**src/rtl/pipe_hazard_ctrl_pkg.sv**
```systemverilog
// Shared CPU constants: forwarding-select encodings, next-PC codes and the
// shadow pipeline-stage record used by the hazard controller.
package pipe_hazard_ctrl_pkg;

  localparam logic [1:0] FWD_RF      = 2'b00;
  localparam logic [1:0] FWD_EX_ALU  = 2'b01;
  localparam logic [1:0] FWD_MEM_ALU = 2'b10;
  localparam logic [1:0] FWD_MEM_LD  = 2'b11;

  localparam logic [1:0] PC_SEQ = 2'b00;

  localparam logic [4:0] REG_ZERO = 5'd0;

  typedef struct packed {
    logic       wreg;
    logic       m2reg;
    logic [4:0] rn;
  } stage_t;

  // True when an operand read of src is produced by a stage writing dst.
  // r0 is hard-wired, so it never matches.
  function automatic logic reg_hit(input logic reads, input logic [4:0] src,
                                   input logic wr, input logic [4:0] dst);
    return reads & wr & (dst == src) & (dst != REG_ZERO);
  endfunction

endpackage

```
**src/rtl/pipe_hazard_ctrl_fwd_sel.sv**
```systemverilog
// Per-operand forwarding mux select: the youngest producer (EX) wins over MEM,
// except that a load still in EX cannot forward and is left to the stall logic.
module fwd_sel
  import pipe_hazard_ctrl_pkg::*;
(
  input  logic       reads,
  input  logic [4:0] src,
  input  logic       ewreg,
  input  logic       em2reg,
  input  logic [4:0] ern,
  input  logic       mwreg,
  input  logic       mm2reg,
  input  logic [4:0] mrn,
  output logic [1:0] sel
);

  always_comb begin
    // NOTE: default first, so every path through the block assigns sel and no latch is inferred.
    sel = FWD_RF;
    if (reg_hit(reads, src, ewreg & ~em2reg, ern)) begin
      sel = FWD_EX_ALU;
    end else if (reg_hit(reads, src, mwreg, mrn)) begin
      sel = mm2reg ? FWD_MEM_LD : FWD_MEM_ALU;
    end
  end

endmodule

```
**src/rtl/pipe_hazard_ctrl.sv**
```systemverilog
// Pipeline hazard controller: forwarding selects, load-use stall, branch flush,
// memory freeze, plus saturating stall/flush performance counters.
module pipe_hazard_ctrl
  import pipe_hazard_ctrl_pkg::*;
#(
  parameter int CNT_W = 32
) (
  input  logic             clk,
  input  logic             clrn,
  input  logic [4:0]       rs,
  input  logic [4:0]       rt,
  input  logic             use_rs,
  input  logic             use_rt,
  input  logic             wreg,
  input  logic             m2reg,
  input  logic [4:0]       rn,
  input  logic [1:0]       pcsource,
  input  logic             mem_busy,
  output logic [1:0]       fwda,
  output logic [1:0]       fwdb,
  output logic             wpcir,
  output logic             bubble,
  output logic             flush,
  output logic             freeze,
  output logic [CNT_W-1:0] stall_cnt,
  output logic [CNT_W-1:0] flush_cnt
);

  localparam logic [CNT_W-1:0] CNT_MAX = {CNT_W{1'b1}};

  stage_t ex_q;
  stage_t mem_q;
  stage_t id_info;
  logic   ld_use;

  fwd_sel u_fwd_a (
    .reads (use_rs),
    .src   (rs),
    .ewreg (ex_q.wreg),
    .em2reg(ex_q.m2reg),
    .ern   (ex_q.rn),
    .mwreg (mem_q.wreg),
    .mm2reg(mem_q.m2reg),
    .mrn   (mem_q.rn),
    .sel   (fwda)
  );

  fwd_sel u_fwd_b (
    .reads (use_rt),
    .src   (rt),
    .ewreg (ex_q.wreg),
    .em2reg(ex_q.m2reg),
    .ern   (ex_q.rn),
    .mwreg (mem_q.wreg),
    .mm2reg(mem_q.m2reg),
    .mrn   (mem_q.rn),
    .sel   (fwdb)
  );

  // A load in EX has no data yet; any dependent reader must wait one cycle.
  assign ld_use = ex_q.m2reg &
                  (reg_hit(use_rs, rs, ex_q.wreg, ex_q.rn) |
                   reg_hit(use_rt, rt, ex_q.wreg, ex_q.rn));

  assign freeze = mem_busy;
  assign bubble = ld_use & ~freeze;
  assign wpcir  = ~(ld_use | freeze);
  // A stall outranks a redirect: the branch is re-evaluated once operands are valid.
  assign flush  = (pcsource != PC_SEQ) & ~ld_use & ~freeze;

  always_comb begin
    id_info = bubble ? stage_t'('0) : '{wreg: wreg, m2reg: m2reg, rn: rn};
  end

  always_ff @(posedge clk) begin
    // NOTE: non-blocking assignments so MEM captures the old EX value, not this edge's update.
    if (clrn) begin
      ex_q  <= '0;
      mem_q <= '0;
    end else if (!freeze) begin
      ex_q  <= id_info;
      mem_q <= ex_q;
    end
  end

  always_ff @(posedge clk) begin
    if (clrn) begin
      stall_cnt <= '0;
      flush_cnt <= '0;
    end else begin
      if (!wpcir && stall_cnt != CNT_MAX) stall_cnt <= stall_cnt + 1'b1;
      if (flush && flush_cnt != CNT_MAX)  flush_cnt <= flush_cnt + 1'b1;
    end
  end

endmodule

```
**config.mk**
```make
export PLATFORM = asap7
export DESIGN_NAME = pipe_hazard_ctrl
export DESIGN_NICKNAME = d
export VERILOG_FILES = /design/src/rtl/pipe_hazard_ctrl_pkg.sv /design/src/rtl/pipe_hazard_ctrl_fwd_sel.sv /design/src/rtl/pipe_hazard_ctrl.sv
export SDC_FILE = /design/constraint.sdc
export NUM_CORES = 1
export LEC_CHECK = 0
export ABC_CLOCK_PERIOD_IN_PS = 970
export BUFFER_PORTS_ARGS = -buffer_cell BUFx2_ASAP7_75t_R
export CORE_UTILIZATION = 37
export CORNER = TC
export CTS_BUF_LIST = BUFx2_ASAP7_75t_R
export DETAILED_ROUTE_END_ITERATION = 10
export PLACE_DENSITY = 0.56
export SYNTH_ARGS = -nofsm -noshare
export SYNTH_HDL_FRONTEND = slang
export SYNTH_SLANG_ARGS = --single-unit
```
**constraint.sdc**
```tcl
# times in ps, capacitances in fF
create_clock -name clk -period 970 [get_ports clk]
set_input_delay 145.5 -clock clk [delete_from_list [all_inputs] [get_ports clk]]
set_output_delay 145.5 -clock clk [all_outputs]
set_load 2 [all_outputs]
```
==> results of run 1 <==
[synth_stat cells (all sizes together)]
cell,n
AOI211,8
AO211,2
NOR2,34
OA211,16
AOI22,1
OR4,32
AND2,12
INV,90
OAI21,6
AO21,31
AO22,7
AND4,5
OA31,1
AO32,1
AND3,25
NOR3,4
BUF,34
AOI221,1
AOI21,16
XOR2,8
DFFHQN,78
OR5,16
AO31,15
NAND2,11
AND5,20
XNOR2,10
AO221,1
OR3,40
OR2,16
OA21,9
[registers in the layout, indices dropped and copies added, names as in the netlist]
| name | flops |
|---|---|
| flush_cnt | 32 |
| ex_q | 7 |
| mem_q | 7 |
| stall_cnt | 32 |
[how the worst min path moves through the flow]
stage                                    start                          to  cells past startpoint  slack, ps
finish               flush_cnt[7]$_SDFFE_PP0P_   flush_cnt[7]$_SDFFE_PP0P_                      1         55
CTS                 stall_cnt[31]$_SDFFE_PP0P_  stall_cnt[31]$_SDFFE_PP0P_                      1         56
global route         flush_cnt[7]$_SDFFE_PP0P_   flush_cnt[7]$_SDFFE_PP0P_                      1         59
global placement    flush_cnt[31]$_SDFFE_PP0P_  flush_cnt[31]$_SDFFE_PP0P_                      1         57
floorplan           stall_cnt[31]$_SDFFE_PP0P_  stall_cnt[31]$_SDFFE_PP0P_                      1         54
detailed placement  stall_cnt[31]$_SDFFE_PP0P_  stall_cnt[31]$_SDFFE_PP0P_                      1         57
[area by class of cell]
cell class	count	area, µm²	share of cell area
clock inverters	5	0.335	0.00438
multi-input cells	348	38.8	0.507
flip-flops and latches	78	22.7	0.297
clock buffers	11	0.802	0.0105
repair buffers	96	7.01	0.0917
inverters	90	3.95	0.0517
well taps	98	2.86	0.0374
[cells by family (layout without fill, tap and decap cells)]
logic type | Yosys count | count (layout) | share of synthesized area
AND/OR/NAND/NOR | 215 | 215 | 0.304
buffers and inverters | 124 | 202 | 0.0981
XOR/XNOR | 18 | 18 | 0.0423
flip-flops | 78 | 78 | 0.333
AO/OA/AOI/OAI | 115 | 115 | 0.222
[worst max-delay path, stage by stage]
cell    delay (ps)
BUFx2           18
XOR2x2          33
AND4x1          34
AO32x1          43
AO21x1          25
BUFx3           49
INVx1          110
BUFx2           56
[routing by layer]
metal  track usage  up-vias
M1               -     2097
M2           0.187     2981
M3           0.146      287
M4          0.0196       69
M5          0.0278        0
M6               0        0
M7               0        -
[where the power goes]
group | internal [mW] | switching [mW]
clock network | 0.0130 | 0.0340
registers | 0.0958 | 0.00201
logic | 0.00824 | 0.00944
==> reports/metrics.csv, run 1 <==
stage,metric,value,unit
outcome,status,completed,
power,pwr_density_cell,2130,nW/µm²
logic_synthesis,syn_area,68.2,µm²
detailed_routing,ant_nets,0,
timing,hold_ws,55.3,ps
setup_path,rr_worst_depth,8,
placement,postPlaceCellArea,75.3,µm²
clock_network,tritoncts,done,
detailed_routing,vias,5434,
timing,finalSetupViolCount,0,
setup_path,cp-end-kind,primary output,
timing,slew_viol_final,0,
detailed_routing,wl_per_cell,2.18,µm
detailed_routing,wl_m3,722,µm
layout,final_area,76.5,µm²
placement,dp_hpwl,1110,µm
setup_path,cp.required,825,ps
logic_synthesis,synth_top_area_cell,DFFHQNx1,
detailed_routing,dr.pass1.iters,4,
setup_path,cp-start-kind,input port,
clock_network,clk_pin_slew_worst_paths,42,ps
setup_path,setup.worst_path.end,wpcir,
grt,grt_usage,0.0778,
timing,clock_skew,7.15,ps
setup_path,crit_start,rt[0],
power,p_leak,66.4,nW
detailed_routing,drt_iter0_drc,97,
placement,pre_cts_slack,297,ps
layout,layout_commonest_cell,BUFx2,
setup_path,reg2reg_slack,458,ps
timing,max_freq,1.47,GHz
timing,fin_tns_setup,0,ps
timing,rsz0062_at_grt,false,
logic_synthesis,ys_types,34,
logic_synthesis,yosys_warnings,1,
detailed_routing,wl_m4,117,µm
grt,grt_pass1_vias,5040,
logic_synthesis,synth_nets,574,
placement,place.gp.congestion,0.550,
layout,drive_gt1_frac,0.325,
floorplan,num_rows,49,
floorplan,core,179,µm²
layout,final_cell_mix,"BUFx2, INVx1, DFFHQNx1",
placement,io_buffers,95,
setup_path,r2r_end,stall_cnt[16]$_SDFFE_PP0P_,
detailed_routing,drt-total-wl,1580,µm
grt,grt_overflow_total,0,
layout,num_antenna_cells,0,
worst_hold_path,hold_path.class,reg -> reg,
clock_network,cts_hold_buf,0,
logic_synthesis,synthTopCellsByArea,"DFFHQNx1, INVx1, AO31x2",
setup_path,crit_arrival,535,ps
clock_network,htree_num_levels,3,
clock_network,cts_sinks,78,
grt,grt_pass1_wl,2470,µm
setup_path,crit_fanout,31,
clock_network,cts-resized-gates,0,
timing,final_hold_viol_count,0,
timing,setup_slack,289,ps
power,p_total,0.163,mW
timing,min_period,681,ps
power,vdd_ir_drop_max,635,µV
detailed_routing,dr.max_layer_used,M5,
detailed_routing,drc,0,
placement,dp.cells,710,
logic_synthesis,syn_avg_cell_area,0.124,µm²
floorplan,die_area,243,µm²
setup_path,critPathKind,in -> out,
timing,fin_crit_sh,0.702,
layout,layout.cells.non_filler,726,
floorplan,ios,96,
clock_network,clock_latency,68,ps
floorplan,dieHeight,15.6,µm
floorplan,initial_core_util,0.382,
floorplan,fp.dieW,15.6,µm
clock_network,post-cts-setup-buffers,0,
layout,nFillCells,929,
detailed_routing,via_per_inst,7.48,
layout,area_growth,12.1,%
layout,utilization,0.428,
clock_network,cts_buffers,9,
layout,fin_nets,647,
detailed_routing,wl_m2,674,µm
job,drv_cap,0,
clock_network,cts_root_buffer,BUFx2,
timing,maxSlewHeadroom,0.300,
logic_synthesis,ys_seq_area_frac,0.333,
logic_synthesis,ys_ff_latch,78,
setup_path,r2r-start,ex_q[2]$_SDFFE_PP0N_,
logic_synthesis,synth_top_area_frac,0.333,
timing,worst_slew_pin_slew,224,ps
clock_network,clockBufferDepth,2,
logic_synthesis,postSynthCellCount,550,
grt,grt_max_degree,59,
Power figures use the tool's default switching activity.
==> inputs of run 2 (changes only) <==
Settings changed: ABC_AREA set to 1, ABC_CLOCK_PERIOD_IN_PS 970 to 630.
Clock period 970 ps to 630 ps, I/O delays scaled along.
==> run 2 against run 1 <==
- critical path depth grew 2
- clock skew up 0.33 ps
- count of clock-buffer cells in the layout is 1 higher
- first-iteration DRC count fell by 44%
- area after synthesis grew 21%
- sequential share of layout area fell by 4.9 points
- worst setup slack got worse by 170 ps
- sequential cell count is the same
- clock power grew 50%
- core utilization fell by 0.49 points
- final area rose by 20%
==> reports/metrics.csv, run 2 <==
stage,metric,value,unit,change
logic_synthesis,ys_seq_area_frac,0.276,,-0.0572
logic_synthesis,ys_types,31,,-8.8%
detailed_routing,drt_iter0_drc,54,,-44%
logic_synthesis,synth_top_area_cell,DFFHQNx1,,
clock_network,htree_num_levels,3,,unchanged
placement,dp_hpwl,1250,µm,+12%
floorplan,dieHeight,16.9,µm,+8.6%
layout,final_cell_mix,"NAND2x1, BUFx2, INVx1",,
layout,area_growth,11.3,%,
logic_synthesis,yosys.area_share.adder,0,,unchanged
clock_network,clk_pin_slew_worst_paths,38,ps,-4 ps
floorplan,initial_core_util,0.380,,-0.00169
setup_path,cpMostUsedCell,NAND2x1,,
layout,fin_nets,789,,+22%
logic_synthesis,synth-simple-area-share,0.334,,+0.0301
power,p_leak,79.7,nW,+20%
logic_synthesis,synthTopCellsByArea,"DFFHQNx1, NAND2x1, XOR2x2",,
setup_path,crit_fanout,12,,-61%
power,clockPowerShare,0.274,,-0.015
timing,rsz0062_at_grt,false,,
placement,place.gp.congestion,0.543,,-1.4%
clock_network,post-cts-setup-buffers,0,,unchanged
clock_network,cts-resized-gates,0,,unchanged
logic_synthesis,synth_xor_xnor_area_share,0.113,,+0.0707
timing,fin_tns_setup,0,ps,unchanged
job,drv_cap,0,,unchanged
clock_network,cts_sinks,78,,unchanged
floorplan,die_area,286,µm²,+18%
logic_synthesis,yosys_warnings,1,,unchanged
layout,num_antenna_cells,0,,unchanged
logic_synthesis,synth_top_flop_cell,DFFHQNx1,,
logic_synthesis,async_flop_share,0,,unchanged
setup_path,cp-start-kind,flip-flop,,
power,p_total,0.258,mW,+59%
clock_network,cts_buffers,9,,unchanged
detailed_routing,via_per_inst,6.52,,-13%
power,power_switching,0.0767,mW,+69%
logic_synthesis,syn_area,82.3,µm²,+21%
logic_synthesis,postSynthCellCount,681,,+24%
timing,worst_slew_pin_slew,190,ps,-34.3 ps
logic_synthesis,synth_nets,705,,+23%
floorplan,fp.dieW,16.9,µm,+8.6%
logic_synthesis,synth_compound_area_frac,0.202,,-0.0210
timing,finalSetupViolCount,0,,unchanged
power,seqPwrFrac,0.583,,-0.018
setup_path,crit_slowest_cell,DFFHQNx1,,
setup_path,rr_worst_depth,11,,+3
clock_network,clockBufferDepth,2,,unchanged
logic_synthesis,synth_top_area_frac,0.276,,-0.0572
setup_path,cp-end-kind,primary output,,
setup_path,r2r_end,flush_cnt[1]$_SDFFE_PP0P_,,
grt,grt_overflow_total,0,,unchanged
power,pwr_density_cell,2820,nW/µm²,+32%
setup_path,cp.required,536,ps,-289 ps
layout,nFillCells,1141,,+23%
power,cell_internal_pwr,0.181,mW,+55%
detailed_routing,vias,5711,,+5.1%
grt,grt_pass1_wl,2710,µm,+9.5%
detailed_routing,ant_nets,0,,unchanged
logic_synthesis,ys_ff_latch,78,,unchanged
layout,drive_gt1_frac,0.302,,-0.0228
power,vdd_ir_drop_max,834,µV,+31%
timing,slew_viol_final,0,,unchanged
timing,max_freq,1.96,GHz,
setup_path,setup.worst_path.end,flush,,
layout,top_regs,"flush_cnt: 32 flops, stall_cnt: 32 flops",,
detailed_routing,dr.pass1.iters,2,,-2
setup_path,crit_chain,"INVx1, NAND2x1, NAND2x1, NOR2x1, NAND2x1, NOR2x1, OAI21x1, NAND3x1, INVx1, BUFx2",,
setup_path,crit_start,ex_q[1]$_SDFFE_PP0N_,,
timing,min_period,510,ps,
floorplan,core,217,µm²,+21%
detailed_routing,drt-total-wl,1680,µm,+6.3%
setup_path,crit_arrival,416,ps,-120 ps
logic_synthesis,synth_most_common_cell,NAND2x1,,
detailed_routing,wl_per_cell,1.92,µm,-12%
grt,grt_usage,0.0731,,-0.00469
grt,grt_max_degree,33,,-44%
timing,final_hold_viol_count,0,,unchanged
detailed_routing,drc,0,,unchanged
clock_network,clock_latency,67,ps,about the same
logic_synthesis,synth_comb_area_leader,simple AND/OR/NAND/NOR gates,,
setup_path,slowest_delay,80,ps,-30 ps
timing,clock_skew,7.47,ps,+0.327 ps
timing,fin_crit_sh,0.810,,
timing,maxSlewHeadroom,0.407,,+0.107
setup_path,critPathKind,reg -> out,,
floorplan,num_rows,54,,+10%
setup_path,reg2reg_slack,161,ps,-297 ps
logic_synthesis,synthTopCellsByCount,"NAND2x1, INVx1, NOR2x1",,
floorplan,ios,96,,unchanged
grt,grt_pass1_vias,5585,,+11%
clock_network,cts_root_buffer,BUFx2,,
power,p_sw_frac,0.297,,+0.0174
outcome,status,completed,,
worst_hold_path,hold_path.class,in -> reg,,
clock_network,cts_hold_buf,0,,unchanged
clock_network,tritoncts,done,,
placement,io_buffers,95,,unchanged
layout,layout_commonest_cell,NAND2x1,,
logic_synthesis,syn_avg_cell_area,0.121,µm²,-2.5%
setup_path,r2r-start,ex_q[1]$_SDFFE_PP0N_,,
power,p_comb_frac,0.143,,+0.034
worst_hold_path,min_from,rn[2],,
==> run 2: cell types whose count changed after synthesis, sizes merged, moves of 14 or more <==
cell / before / now
NAND2: 11 / 118
NOR2: 34 / 90
XOR2: 8 / 52
AOI21: 16 / 58
OAI21: 6 / 46
OR3: 40 / 7
OR4: 32 / 4
AO21: 31 / 10
AND5: 20 / 2
OR5: 16 / 0
AO31: 15 / 0
OR2: 16 / 2
==> run 2: worst max-delay path, delay by kind of cell (launching register included) <==
family	cells	cell delay [ps]
compound gates	1	25
flops	1	80
buf+inv	3	88
simple gates	6	151
==> run 2: final cells by class <==
class | count | area [µm²] | area share
multi-input cells | 485 | 53.4 | 0.582
flip-flops and latches | 78 | 22.7 | 0.248
repair buffers | 99 | 7.28 | 0.0794
inverters | 92 | 4.11 | 0.0449
well taps | 108 | 3.15 | 0.0344
clock buffers | 12 | 0.875 | 0.00954
clock inverters | 2 | 0.131 | 0.00143
==> run 2: per-stage QoR <==
step                setup WS [ps]  cells  utilization  hold WS [ps]  area, µm²
floorplan                     232    681            -          51.5       82.3
global placement              149    862        0.419          53.4       90.7
detailed placement            141    862        0.419          54.0       90.7
CTS                           111    876        0.423          35.6       91.7
global route                 87.0    876        0.423          31.0       91.7
finish                        120    876        0.423          41.0       91.7
==> run 2: logic make-up (layout without fill, tap and decap cells) <==
logic type,Yosys count,count (layout)
AOI/OAI and AO/OA,145,145
xor gates and xnor gates,58,58
buffers and inverters,118,205
DFF,78,78
and+or+nand+nor,282,282
==> run 2: worst min path at each step <==
stage	to	slack, ps	cells past startpoint
global route	ex_q[1]$_SDFFE_PP0N_	31	3
floorplan	stall_cnt[24]$_SDFFE_PP0P_	51	1
detailed placement	flush_cnt[31]$_SDFFE_PP0P_	54	1
finish	ex_q[2]$_SDFFE_PP0N_	41	3
CTS	ex_q[2]$_SDFFE_PP0N_	36	3
global placement	stall_cnt[24]$_SDFFE_PP0P_	53	1
==> run 2: power by group through the flow <==
stage | clock [mW] | combinational (mW) | sequential, mW
after detailed placement | 0 | 0.0372 | 0.157
final | 0.0706 | 0.0369 | 0.150
after floorplan | 0 | 0.0311 | 0.157
after CTS | 0.0729 | 0.0373 | 0.151
after global routing | 0.0771 | 0.0388 | 0.151
after global placement | 0 | 0.0370 | 0.157
==> run 2: routing by layer <==
metal | track usage | wire, µm | vias up | part of all wire
M7 | 0 | 0 | - | 0
M2 | 0.165 | 696 | 3092 | 0.41
M6 | 0 | 0 | 0 | 0
M4 | 0.0193 | 112 | 61 | 0.067
M1 | - | - | 2318 | -
M3 | 0.147 | 813 | 240 | 0.48
M5 | 0.0243 | 57 | 0 | 0.034
==> inputs of run 3 (changes only) <==
Settings changed: ABC_AREA 1 to 0, ABC_CLOCK_PERIOD_IN_PS 630 to 470.
Clock period 630 ps to 470 ps, I/O delays scaled along.
==> run 3 against run 2 <==
- final area shrank 16%
- register-to-register slack lost 110 ps
- core utilization is 0.86 points higher
- critical path depth shrank 4
- first-iteration DRC count is 130% higher
- hold slack got worse by 9.1 ps
- count of clock-buffer cells in the layout down 1
- sequential cell count did not move
- largest power group unchanged
==> reports/metrics.csv, run 3 (synthesis gave the netlist of run 1 again) <==
stage,metric,value,unit,change
grt,grt_pass1_vias,5125,,-8.2%
detailed_routing,drt_iter0_drc,122,,+130%
layout,layout.cells.non_filler,733,,-16%
floorplan,num_rows,49,,-9.3%
layout,drive_gt1_frac,0.332,,+0.0302
clock_network,clock_latency,69,ps,+2 ps
setup_path,cp-start-kind,flip-flop,,
setup_path,crit_fanout,11,,-1
timing,fin_crit_sh,0.956,,
layout,seq_area,22.7,µm²,unchanged
timing,max_freq,2.23,GHz,
setup_path,reg2reg_slack,50,ps,-111 ps
clock_network,clk_pin_slew_worst_paths,40,ps,+2 ps
grt,grt_max_degree,59,,+79%
worst_hold_path,hold_path.class,in -> reg,,
grt,grt_overflow_total,0,,unchanged
clock_network,cts_hold_buf,0,,unchanged
timing,clock_skew,8.36,ps,+0.890 ps
placement,io_buffers,95,,unchanged
grt,grt_usage,0.0785,,+0.00538
power,p_leak,67.5,nW,-15%
power,p_total,0.336,mW,+30%
setup_path,critPathKind,reg -> out,,
timing,fin_tns_setup,0,ps,unchanged
placement,dp.cells,717,,-17%
layout,num_antenna_cells,0,,unchanged
timing,hold_ws,31.9,ps,-9.12 ps
setup_path,rr_worst_depth,7,,-4
worst_hold_path,min_to,ex_q[5]$_SDFFE_PP0N_,,
grt,grt_pass1_wl,2490,µm,-8.2%
clock_network,tritoncts,done,,
setup_path,cp-end-kind,primary output,,
detailed_routing,dr.pass1.iters,4,,+2
clock_network,clockBufferDepth,2,,unchanged
floorplan,die_area,243,µm²,-15%
detailed_routing,drc,0,,unchanged
layout,final_cell_mix,"BUFx2, INVx1, DFFHQNx1",,
floorplan,core,179,µm²,-18%
layout,area_growth,13.1,%,
power,vdd_ir_drop_max,1150,µV,+38%
layout,nFillCells,950,,-17%
timing,min_period,449,ps,
layout,top_regs,"flush_cnt: 32 flops, stall_cnt: 32 flops",,
detailed_routing,via_per_inst,7.35,,+13%
floorplan,dieHeight,15.6,µm,-7.9%
placement,place.gp.congestion,0.555,,+2.3%
clock_network,cts_root_buffer,BUFx2,,
clock_network,cts_sinks,78,,unchanged
timing,rsz0062_at_grt,false,,
layout,fin_nets,654,,-17%
layout,layout_commonest_cell,BUFx2,,
layout,multi_input_area,38.8,µm²,-27%
floorplan,fp.dieW,15.6,µm,-7.9%
clock_network,cts_buffers,9,,unchanged
worst_hold_path,whs_path_depth,3,,unchanged
job,drv_cap,0,,unchanged
timing,slew_viol_final,0,,unchanged
timing,final_hold_viol_count,0,,unchanged
detailed_routing,vias,5385,,-5.7%
floorplan,initial_core_util,0.382,,+0.00169
timing,finalSetupViolCount,0,,unchanged
power,pwr_density_cell,4350,nW/µm²,+55%
worst_hold_path,min_from,m2reg,,
detailed_routing,ant_nets,0,,unchanged
outcome,status,completed,,
detailed_routing,wl_per_cell,2.15,µm,+12%
floorplan,ios,96,,unchanged
setup_path,r2r-start,stall_cnt[2]$_SDFFE_PP0P_,,
clock_network,post-cts-setup-buffers,0,,unchanged
setup_path,crit_arrival,379,ps,-37 ps
setup_path,cp.required,400,ps,-136 ps
clock_network,cts-resized-gates,0,,unchanged
clock_network,htree_num_levels,3,,unchanged
setup_path,r2r_end,stall_cnt[8]$_SDFFE_PP0P_,,
placement,dp_hpwl,1130,µm,-9.2%
timing,worst_slew_pin_slew,200,ps,+10.7 ps
detailed_routing,drt-total-wl,1580,µm,-6.1%
timing,maxSlewHeadroom,0.374,,-0.0333
-- run 3: cell types whose count changed in the layout (fill, tap and decap cells not counted), sizes merged, moves of 33 or more --
cell and delta:
NAND2 -107, NOR2 -56, XOR2 -44, AOI21 -42, OAI21 -40, OR3 +33
-- run 3: worst max-delay path by stage --
| stage | slack, ps | startpoint | cells past startpoint | end |
|---|---|---|---|---|
| after detailed placement | 54 | stall_cnt[2]$_SDFFE_PP0P_ | 7 | stall_cnt[12]$_SDFFE_PP0P_ |
| after global placement | 62 | stall_cnt[2]$_SDFFE_PP0P_ | 7 | stall_cnt[12]$_SDFFE_PP0P_ |
| after floorplan | 83 | stall_cnt[1]$_SDFFE_PP0P_ | 7 | stall_cnt[30]$_SDFFE_PP0P_ |
| final | 21 | ex_q[2]$_SDFFE_PP0N_ | 6 | flush |
| after global routing | 1 | ex_q[2]$_SDFFE_PP0N_ | 6 | flush |
| after CTS | 15 | ex_q[2]$_SDFFE_PP0N_ | 6 | flush |
-- run 3: power breakdown --
part	switching (mW)	internal (mW)	leakage, nW
registers	0.00388	0.198	17.2
logic	0.0198	0.0180	49.3
clock network	0.0698	0.0268	1.08
-- run 3: metrics by stage --
step	area (µm²)	setup slack, ps	utilization
finish	77.2	20.6	0.432
global placement	76.0	61.7	0.426
floorplan	68.2	83.1	-
detailed placement	76.0	54.2	0.426
global route	77.2	0.976	0.432
CTS	77.2	15.1	0.432
-- run 3: layout make-up --
type	instances	share of cell area
tap	98	0.0370
timing repair buffer	103	0.0996
inverter	90	0.0512
clock inverter	5	0.00435
multi-input combinational	348	0.503
clock buffer	11	0.0104
sequential	78	0.295
-- run 3: per-layer routing --
layer,GRT usage,up-vias,wire [µm]
M1,-,2111,-
M2,0.182,2898,672
M3,0.150,305,721
M4,0.0253,71,120
M5,0.0268,0,63
M6,0,0,0
M7,0,-,0
-- run 3: worst max-delay path, cell delays in order (launching register included) --
cell and delay (ps):
DFFHQNx1 77, XOR2x2 42, AND4x1 33, AO32x1 43, AO211x2 40, INVx1 35, BUFx2 38
